## config.mk

```make
export PLATFORM = ihp-sg13g2
export DESIGN_NAME = fp_useq
export DESIGN_NICKNAME = d
export VERILOG_FILES = /design/src/rtl/fp_useq_pkg.sv /design/src/rtl/fp_useq_nxt.sv /design/src/rtl/fp_useq.sv
export SDC_FILE = /design/constraint.sdc
export NUM_CORES = 1
export LEC_CHECK = 0
export BUFFER_PORTS_ARGS = -buffer_cell sg13g2_buf_1
export CAP_MARGIN = 20
export CORE_MARGIN = 24
export CORE_UTILIZATION = 40
export CTS_CLUSTER_DIAMETER = 80
export CTS_CLUSTER_SIZE = 7
export DETAILED_ROUTE_END_ITERATION = 12
export GPL_TIMING_DRIVEN = 1
export PLACE_DENSITY = 0.95
export RECOVER_POWER = 25
export SLEW_MARGIN = 40
export SYNTH_ARGS = -nofsm -noshare
export SYNTH_HDL_FRONTEND = slang
export SYNTH_SLANG_ARGS = --single-unit
```

## constraint.sdc

```tcl
create_clock -name clk -period 4.95 [get_ports clk]
set_input_delay 0.495 -clock clk [delete_from_list [all_inputs] [get_ports clk]]
set_output_delay 0.495 -clock clk [all_outputs]
set_load 0.01 [all_outputs]
```

## src/rtl/fp_useq_pkg.sv

```systemverilog
// Shared encodings for the FPU microcode sequencer: sequencing-field layout,
// next-address codes, FSM states and ROM address limits.
package fp_useq_pkg;

    localparam int ROM_DEPTH = 192;
    localparam int AW        = 8;

    // First illegal address, widened by one bit so upc+1 never wraps.
    localparam logic [AW:0] ADR_LIM = ROM_DEPTH[AW:0];

    typedef enum logic [1:0] {
        NXT_SEQ = 2'b00,
        NXT_JMP = 2'b01,
        NXT_BR  = 2'b10,
        NXT_END = 2'b11
    } nxt_e;

    localparam logic [1:0] ST_IDLE  = 2'd0;
    localparam logic [1:0] ST_FETCH = 2'd1;
    localparam logic [1:0] ST_EXEC  = 2'd2;

    // do1[15:0] sequencing field, MSB first.
    typedef struct packed {
        nxt_e          nxt;
        logic [2:0]    cond_sel;
        logic          inv;
        logic          call;
        logic          ret;
        logic [AW-1:0] target;
    } seq_t;

    function automatic logic [AW:0] adr_inc(input logic [AW-1:0] a);
        return {1'b0, a} + 1'b1;
    endfunction

endpackage

```

## src/rtl/fp_useq_nxt.sv

```systemverilog
// Combinational next-address decode for the microcode sequencer.
// Loop-counter decode is present only when FPU_USEQ_LOOP_EN is defined.
module fp_useq_nxt
    import fp_useq_pkg::*;
(
    input  logic [15:0]   seq,
    input  logic [AW-1:0] upc,
    input  logic [AW-1:0] ret_reg,
    input  logic [7:0]    cond,
    input  logic [5:0]    cnt,
    output logic [AW-1:0] nxt_adr,
    output logic [AW-1:0] ret_val,
    output logic          is_end,
    output logic          illegal,
    output logic          ret_wr,
    output logic          cnt_ld,
    output logic          cnt_dec
);

    seq_t        f;
    logic [AW:0] inc;
    logic [AW:0] adr;
    logic        jcr;
    logic        cbit;
    logic        taken;

    assign f   = seq_t'(seq);
    assign inc = adr_inc(upc);
    // JMP with call and ret both set is the loop-load form, never a real call/return.
    assign jcr = (f.nxt == NXT_JMP) && f.call && f.ret;

`ifdef FPU_USEQ_LOOP_EN
    assign cbit    = (&f.cond_sel) ? (cnt != 6'd0) : cond[f.cond_sel];
    assign cnt_ld  = jcr;
    assign cnt_dec = taken && (&f.cond_sel) && (cnt != 6'd0);
`else
    logic unused_cnt;
    assign unused_cnt = ^cnt;
    assign cbit    = cond[f.cond_sel];
    assign cnt_ld  = 1'b0;
    assign cnt_dec = 1'b0;
`endif

    assign taken = (f.nxt == NXT_BR) && (cbit ^ f.inv);

    always_comb begin
        adr    = inc;
        ret_wr = 1'b0;
        if (jcr) begin
            adr = cnt_ld ? inc : {1'b0, f.target};
        end else begin
            case (f.nxt)
                NXT_JMP: adr = {1'b0, f.target};
                NXT_BR:  if (taken) adr = {1'b0, f.target};
                default: ;
            endcase
            ret_wr = f.call && ((f.nxt == NXT_JMP) || taken);
            if (f.ret && (f.nxt != NXT_END)) adr = {1'b0, ret_reg};
        end
    end

    assign nxt_adr = adr[AW-1:0];
    assign ret_val = inc[AW-1:0];
    assign is_end  = (f.nxt == NXT_END);
    assign illegal = !is_end && (adr >= ADR_LIM);

endmodule

```

## src/rtl/fp_useq.sv

```systemverilog
// FPU microcode sequencer: drives the 192x128b ROM pair and presents microwords.
// Define FPU_USEQ_LOOP_EN to build the 6-bit loop counter.
module fp_useq
    import fp_useq_pkg::*;
(
    input  logic          clk,
    input  logic          reset,
    input  logic          start,
    input  logic [AW-1:0] entry_adr,
    input  logic          stall,
    input  logic [7:0]    cond,
    input  logic [63:0]   do1,
    input  logic [63:0]   do0,
    output logic          rom_en,
    output logic [AW-1:0] rom_adr,
    output logic [127:0]  uword,
    output logic          uword_vld,
    output logic          busy,
    output logic          done,
    output logic          err
);

    logic [1:0]    state;
    logic [AW-1:0] upc;
    logic [AW-1:0] ret_reg;
    logic [AW-1:0] nxt_adr;
    logic [AW-1:0] ret_val;
    logic [5:0]    cnt;
    logic          is_end;
    logic          illegal;
    logic          ret_wr;
    logic          cnt_ld;
    logic          cnt_dec;
    logic          exec;
    logic          adv;
    logic          step;

    fp_useq_nxt u_nxt (
        .seq     (do1[15:0]),
        .upc     (upc),
        .ret_reg (ret_reg),
        .cond    (cond),
        .cnt     (cnt),
        .nxt_adr (nxt_adr),
        .ret_val (ret_val),
        .is_end  (is_end),
        .illegal (illegal),
        .ret_wr  (ret_wr),
        .cnt_ld  (cnt_ld),
        .cnt_dec (cnt_dec)
    );

    assign exec      = (state == ST_EXEC);
    assign adv       = exec && !stall;
    assign step      = adv && !is_end && !illegal;
    assign uword     = {do1, do0};
    assign uword_vld = adv;
    assign busy      = (state != ST_IDLE);
    // In EXEC the next address goes straight to the ROM so it streams one word per cycle.
    assign rom_en    = (state == ST_FETCH) || step;
    assign rom_adr   = exec ? nxt_adr : upc;

    always_ff @(posedge clk or posedge reset) begin
        if (reset) begin
            state   <= ST_IDLE;
            upc     <= '0;
            ret_reg <= '0;
            done    <= 1'b0;
            err     <= 1'b0;
        end else begin
            done <= 1'b0;
            case (state)
                ST_IDLE: begin
                    if (start) begin
                        upc <= entry_adr;
                        err <= ({1'b0, entry_adr} >= ADR_LIM);
                        if ({1'b0, entry_adr} < ADR_LIM) state <= ST_FETCH;
                    end
                end
                ST_FETCH: state <= ST_EXEC;
                ST_EXEC: begin
                    if (!stall) begin
                        if (is_end) begin
                            state <= ST_IDLE;
                            done  <= 1'b1;
                        end else if (illegal) begin
                            state <= ST_IDLE;
                            err   <= 1'b1;
                        end else begin
                            upc <= nxt_adr;
                            if (ret_wr) ret_reg <= ret_val;
                        end
                    end
                end
                default: state <= ST_IDLE;
            endcase
        end
    end

`ifdef FPU_USEQ_LOOP_EN
    always_ff @(posedge clk or posedge reset) begin
        if (reset) begin
            cnt <= '0;
        end else if (step) begin
            if (cnt_ld)       cnt <= do1[5:0];
            else if (cnt_dec) cnt <= cnt - 6'd1;
        end
    end
`else
    logic unused_loop;
    assign cnt         = '0;
    assign unused_loop = cnt_ld | cnt_dec;
`endif

endmodule

```

Word level (Yosys, flattened, before mapping)

Index checks and enable logic that the tools add are counted.

Equality and inequality tests: 13
Add/subtract/negate cells: 1
Bitwise operators: 4
Order comparisons: 4
Mux-type cells: 27
Reductions and logical operators: 21

Operator list:

| cell                                                               | count |
|---|---|
| two-way mux 8 bit                                                  | 5 |
| two-way mux 9 bit                                                  | 3 |
| one-hot mux 9 bit (2 select lines)                                 | 1 |
| one-hot mux 8 bit (2 select lines)                                 | 1 |
| AND reduction 5 bit                                                | 3 |
| inequality test 2 bit (second input constant)                      | 7 |
| two-way mux 2 bit                                                  | 5 |
| adder 8 x 1 -> 9 bit (second input constant)                       | 1 |
| greater-or-equal comparator 9 x 8 -> 1 bit (second input constant) | 1 |
| logical AND 1 bit                                                  | 9 |
| two-way mux 1 bit                                                  | 9 |
| greater-or-equal comparator 8 bit (second input constant)          | 1 |
| less-than comparator 8 bit (second input constant)                 | 1 |
| == test 2 bit (second input constant)                              | 3 |
| one-hot mux 2 bit (3 select lines)                                 | 1 |
| == test 2 x 1 -> 1 bit (second input constant)                     | 2 |
| less-than comparator 3 x 4 -> 1 bit (second input constant)        | 1 |
| AND reduction 4 bit                                                | 1 |
| nonzero test 2 bit                                                 | 2 |
| binary-select mux 1 bit (select 3 bit)                             | 1 |
| logical NOT 1 bit                                                  | 3 |
| inequality test 3 x 2 -> 1 bit (second input constant)             | 1 |
| NOT 1 bit                                                          | 3 |
| logical NOT 2 bit                                                  | 1 |
| other kinds (3)                                                    | 4 |

Word-level logic and storage cells: 75
Input bits: 148
Register bits: 20

Depth between registers and ports, before layout

Word-level depth: 14
Mapped depth: 10

Cells and area by module

From an unflattened synthesis, not the netlist that was laid out.

Cell total of the unflattened synthesis: 338
Area, all modules: 3,888.1 µm²

Modules (own cells, without submodules):

| module      | cells each | area an instance (µm²) | seq. area each (µm²) | times used |
|---|---|---|---|---|
| fp_useq     | 228        | 2,797.8                | 979.8                | 1 |
| fp_useq_nxt | 110        | 1,090.4                | 0.0                  | 1 |

Worst setup path before layout

OpenSTA, ideal clock, no wires.

Path type: input-to-output
From: input do1[11]
To: output rom_adr[6]
Slack: 2.948 ns
Arrival time: 1.507 ns
Path buffers: 0
Required time: 4.455 ns
Stages: 7
Cell sequence: mux4_1 > mux2_2 > mux2_2 > o21ai_1 > a21oi_1 > nor2b_1 > a21o_1

Word-level cells in the longest chain between the ends: 9

RTL lines:

| what                                    | line              | source |
|---|---|---|
| start: declaration                      | fp_useq.sv:12     | `input logic [63:0] do1,` |
| binary-select mux 1 bit (select 3 bit)  | fp_useq_nxt.sv:39 | `assign cbit = cond[f.cond_sel];` |
| two-way mux 1 bit (not written as such) | fp_useq_nxt.sv:39 |  |
| bitwise XOR 1 bit                       | fp_useq_nxt.sv:44 | `assign taken = (f.nxt == NXT_BR) && (cbit ^ f.inv);` |
| logical AND 1 bit                       | fp_useq_nxt.sv:44 |  |
| two-way mux 9 bit                       | fp_useq_nxt.sv:54 | `NXT_BR: if (taken) adr = {1'b0, f.target};` |
| one-hot mux 9 bit (2 select lines)      | fp_useq_nxt.sv:52 | `case (f.nxt)` |
| two-way mux 9 bit                       | fp_useq_nxt.sv:58 | `if (f.ret && (f.nxt != NXT_END)) adr = {1'b0, ret_reg};` |
| two-way mux 9 bit                       | fp_useq_nxt.sv:49 | `if (jcr) begin` |
| two-way mux 8 bit                       | fp_useq.sv:61     | `assign rom_adr = exec ? nxt_adr : upc;` |
| end: declaration                        | fp_useq.sv:15     | `output logic [AW-1:0] rom_adr,` |

Every way passes these cells. The select of a mux whose other input is x is not followed.

Worst setup path in the final report

From: input do1[11]
To: output rom_en

Word-level cells in the longest chain between the ends: 13

RTL lines:

| what                                       | line              | source |
|---|---|---|
| binary-select mux 1 bit (select 3 bit)     | fp_useq_nxt.sv:39 |  |
| two-way mux 1 bit (not written as such)    | fp_useq_nxt.sv:39 |  |
| bitwise XOR 1 bit                          | fp_useq_nxt.sv:44 |  |
| logical AND 1 bit                          | fp_useq_nxt.sv:44 |  |
| two-way mux 9 bit                          | fp_useq_nxt.sv:54 |  |
| one-hot mux 9 bit (2 select lines)         | fp_useq_nxt.sv:52 |  |
| two-way mux 9 bit                          | fp_useq_nxt.sv:58 |  |
| two-way mux 9 bit                          | fp_useq_nxt.sv:49 |  |
| greater-or-equal comparator 9 x 8 -> 1 bit | fp_useq_nxt.sv:65 | `assign illegal = !is_end && (adr >= ADR_LIM);` |
| logical AND 1 bit                          | fp_useq_nxt.sv:65 |  |
| logical NOT 1 bit                          | fp_useq.sv:55     | `assign step = adv && !is_end && !illegal;` |
| logical AND 1 bit                          | fp_useq.sv:55     |  |
| logical OR 1 bit                           | fp_useq.sv:60     | `assign rom_en = (state == ST_FETCH) \|\| step;` |
| end: declaration                           | fp_useq.sv:14     | `output logic rom_en,` |

Every way passes these cells. The select of a mux whose other input is x is not followed.

==> results.json <==
{
  "place_area_mm2": 0.00358,
  "path_max_fanout": 6,
  "final_nets": 445,
  "worstRegToRegCells": 8,
  "start_kind": "primary input",
  "cts_tree": "built",
  "ys_ff_latch": 20,
  "antenna_cells": 0,
  "synth_area_mm2": 0.00407,
  "grt_max_degree": 9,
  "power_density_mw_per_mm2": 205,
  "hold-path-cell-count": 2,
  "fmax_ghz": 0.415,
  "clkPwrFrac_pct": 10.1,
  "sw_frac_of_total_pct": 34.0,
  "dp_hpwl_um": 8010,
  "wirelength_um": 9440,
  "wl_metal2_um": 4480,
  "hold_start": "err",
  "final_area_mm2": 0.00365,
  "postCtsHoldBufs": 0,
  "clock_sinks": 20,
  "row_count": 26,
  "final_antenna_net_count": 0,
  "p_comb_share_pct": 41.8,
  "nWellTaps": 0,
  "yosysUniqueCellTypes": 32,
  "cp_top_family": "multiplexers",
  "r2r-start": "upc[0]",
  "dieWidth_um": 149,
  "crit_buf_inv": 2,
  "synth_flop_cell": "dfrbpq_1",
  "io_buffers": 64,
  "synth_fp_nets": 500,
  "core-area_mm2": 0.00991,
  "grt_pass1_wl_um": 14200,
  "nFillCells": 678,
  "vias": 2019,
  "dp_slack_ns": 2.58,
  "yosys_warnings": 1,
  "io_pins": 289,
  "fin_ws_ns": 2.54,
  "rsz0062_at_grt": "no",
  "period_minus_slack_ns": 2.41,
  "die_area_mm2": 0.0222,
  "drc": 0,
  "tns_ns": 0,
  "avgViaCountPerCell": 6.84,
  "netlist_instances": 352,
  "vdd_drop_max_v": 0.00137,
  "crit_path_end_kind": "output port",
  "hold_class": "register to register",
  "status": "completed",
  "critPathSlowestCell": "mux4_1",
  "gp_congestion": 0.571,
  "cts_buffer_depth": 2,
  "first_global_vias": 2018,
  "critPathKind": "primary input to output port",
  "finalMaxSlewViolations": 0,
  "holdPathEnd": "err",
  "numCtsBuffers": 5,
  "r2r_end": "upc[6]",
  "arrival_ns": 1.91,
  "drive_gt1_share_pct": 4.41,
  "sequentialPowerShare_pct": 48.1,
  "wl_metal4_um": 574,
  "cts_max_level": 2,
  "worst_pin_slew_ns": 0.287,
  "required_ns": 4.45,
  "power_leakage_nw": 397,
  "clkTransAtPathRegs_ns": 0.04,
  "dr.pass1.iters": 4,
  "syn_avg_cell_area_um2": 11.6,
  "maxCapViolCount": 0,
  "finalHoldViolations": 0,
  "crit_chain": "buf_1, mux4_1, mux2_2, mux2_2, o21ai_1, a22oi_1, o21ai_1, buf_1",
  "syn_to_final_growth_pct": -10.3,
  "ctsResizeCount": 0,
  "dr.first_iter.drc_count": 122,
  "max_stage_delay_ns": 0.25,
  "antenna_found_initial": 0,
  "seq_area_frac_synth_pct": 24.1,
  "wl_per_cell_um": 32.0,
  "slew_headroom_pct": 88.6,
  "fin_crit_sh_pct": 48.7,
  "setup_viol": 0,
  "fanout_violations": 0,
  "initial_core_util_pct": 41.1,
  "root_buffer": "buf_4",
  "die_y_um": 149,
  "grt-ovfl-total": 0,
  "postCtsSetupRepairBufs": 0,
  "power_switching_uw": 255,
  "dr_wl_metal3_um": 4380,
  "rrSetupSlack_ns": 2.97,
  "power.internal_uw": 493,
  "clock_latency_ns": 0.19,
  "grt_use_total_pct": 5.83,
  "finClkSkew_ns": 0.00685
}
-- synth_stat cells (3+ instances only) --
master | count | area, µm²
a21oi_1 | 17 | 154
mux2_1 | 14 | 254
nand3_1 | 11 | 99.8
a221oi_1 | 8 | 116
inv_1 | 20 | 109
nor2_1 | 13 | 94.3
nor2b_1 | 7 | 63.5
dfrbpq_1 | 20 | 980
nand2_1 | 17 | 123
o21ai_1 | 20 | 181
or2_1 | 4 | 36.3
mux2_2 | 4 | 79.8
a21o_1 | 9 | 114
nand2b_1 | 9 | 81.6
xnor2_1 | 7 | 102
and2_1 | 4 | 36.3
buf_4 | 3 | 43.5
a22oi_1 | 8 | 86.8
nor3_1 | 7 | 63.5
buf_1 | 132 | 958
-- cells by family after synthesis --
kind of cell	share of synthesized area (%)
mux	10.1
flops	24.1
simple gates	18.3
buf+inv	28.3
compound gates	16.4
xor+xnor	2.85
-- worst min-delay path: stages, from the launching register on --
cell      delay (ns)
dfrbpq_1        0.19
nor2b_1         0.06
nor3_1          0.04
-- layout make-up --
cell class,instances,area (µm²),area share [%]
multi-input combinational,174,1940,53.1
sequential,20,980,26.8
timing repair buffer,76,552,15.1
clock buffer,5,72.6,1.99
inverter,20,109,2.98
-- layer usage --
layer,share of wire (%),vias up,global-route usage (%)
Metal4,6.1,0,0.589
Metal5,0,-,0
Metal3,46,115,9.31
Metal2,48,943,14.0
Metal1,-,961,-
-- power by group through the flow --
stage	clock network, mW	registers, mW	logic (mW)
floorplan	0	0.348	0.260
global placement	0	0.359	0.302
detailed placement	0	0.363	0.313
CTS	0.0773	0.360	0.315
global route	0.0852	0.367	0.349
finish	0.0757	0.360	0.313
-- placed cells by master (no fill, tap or decap), types with 4 or more instances in the layout --
master	n
mux2_2	4
a21o_1	9
o21ai_1	20
nand2_1	17
nor2_1	13
a221oi_1	8
nand3_1	11
buf_4	5
nand2b_1	9
dfrbpq_1	20
nor2b_1	7
mux2_1	14
or2_1	4
inv_1	20
xnor2_1	7
and2_1	4
a21oi_1	17
buf_1	76
a22oi_1	8
nor3_1	7
-- metrics by stage --
step | power [mW] | std cells | utilization, % | hold slack (ns)
2_1_floorplan | 0.608 | 352 | - | 0.282
3_3_place_gp | 0.662 | 290 | 36.1 | 0.294
3_5_place_dp | 0.676 | 290 | 36.1 | 0.309
4_1_cts | 0.753 | 295 | 36.8 | 0.324
5_1_grt | 0.801 | 295 | 36.8 | 0.335
6_report | 0.748 | 295 | 36.8 | 0.319
-- worst max-delay path by stage --
stage / start / to / slack (ns) / cells past startpoint
floorplan: do1[11] / rom_adr[6] / 2.95 / 7
global placement: do1[11] / rom_en / 2.61 / 8
detailed placement: do1[11] / rom_en / 2.58 / 8
CTS: do1[11] / rom_en / 2.56 / 8
global route: do1[11] / rom_en / 2.45 / 8
finish: do1[11] / rom_en / 2.54 / 8
Note: power is estimated with default switching activity, not from simulation.
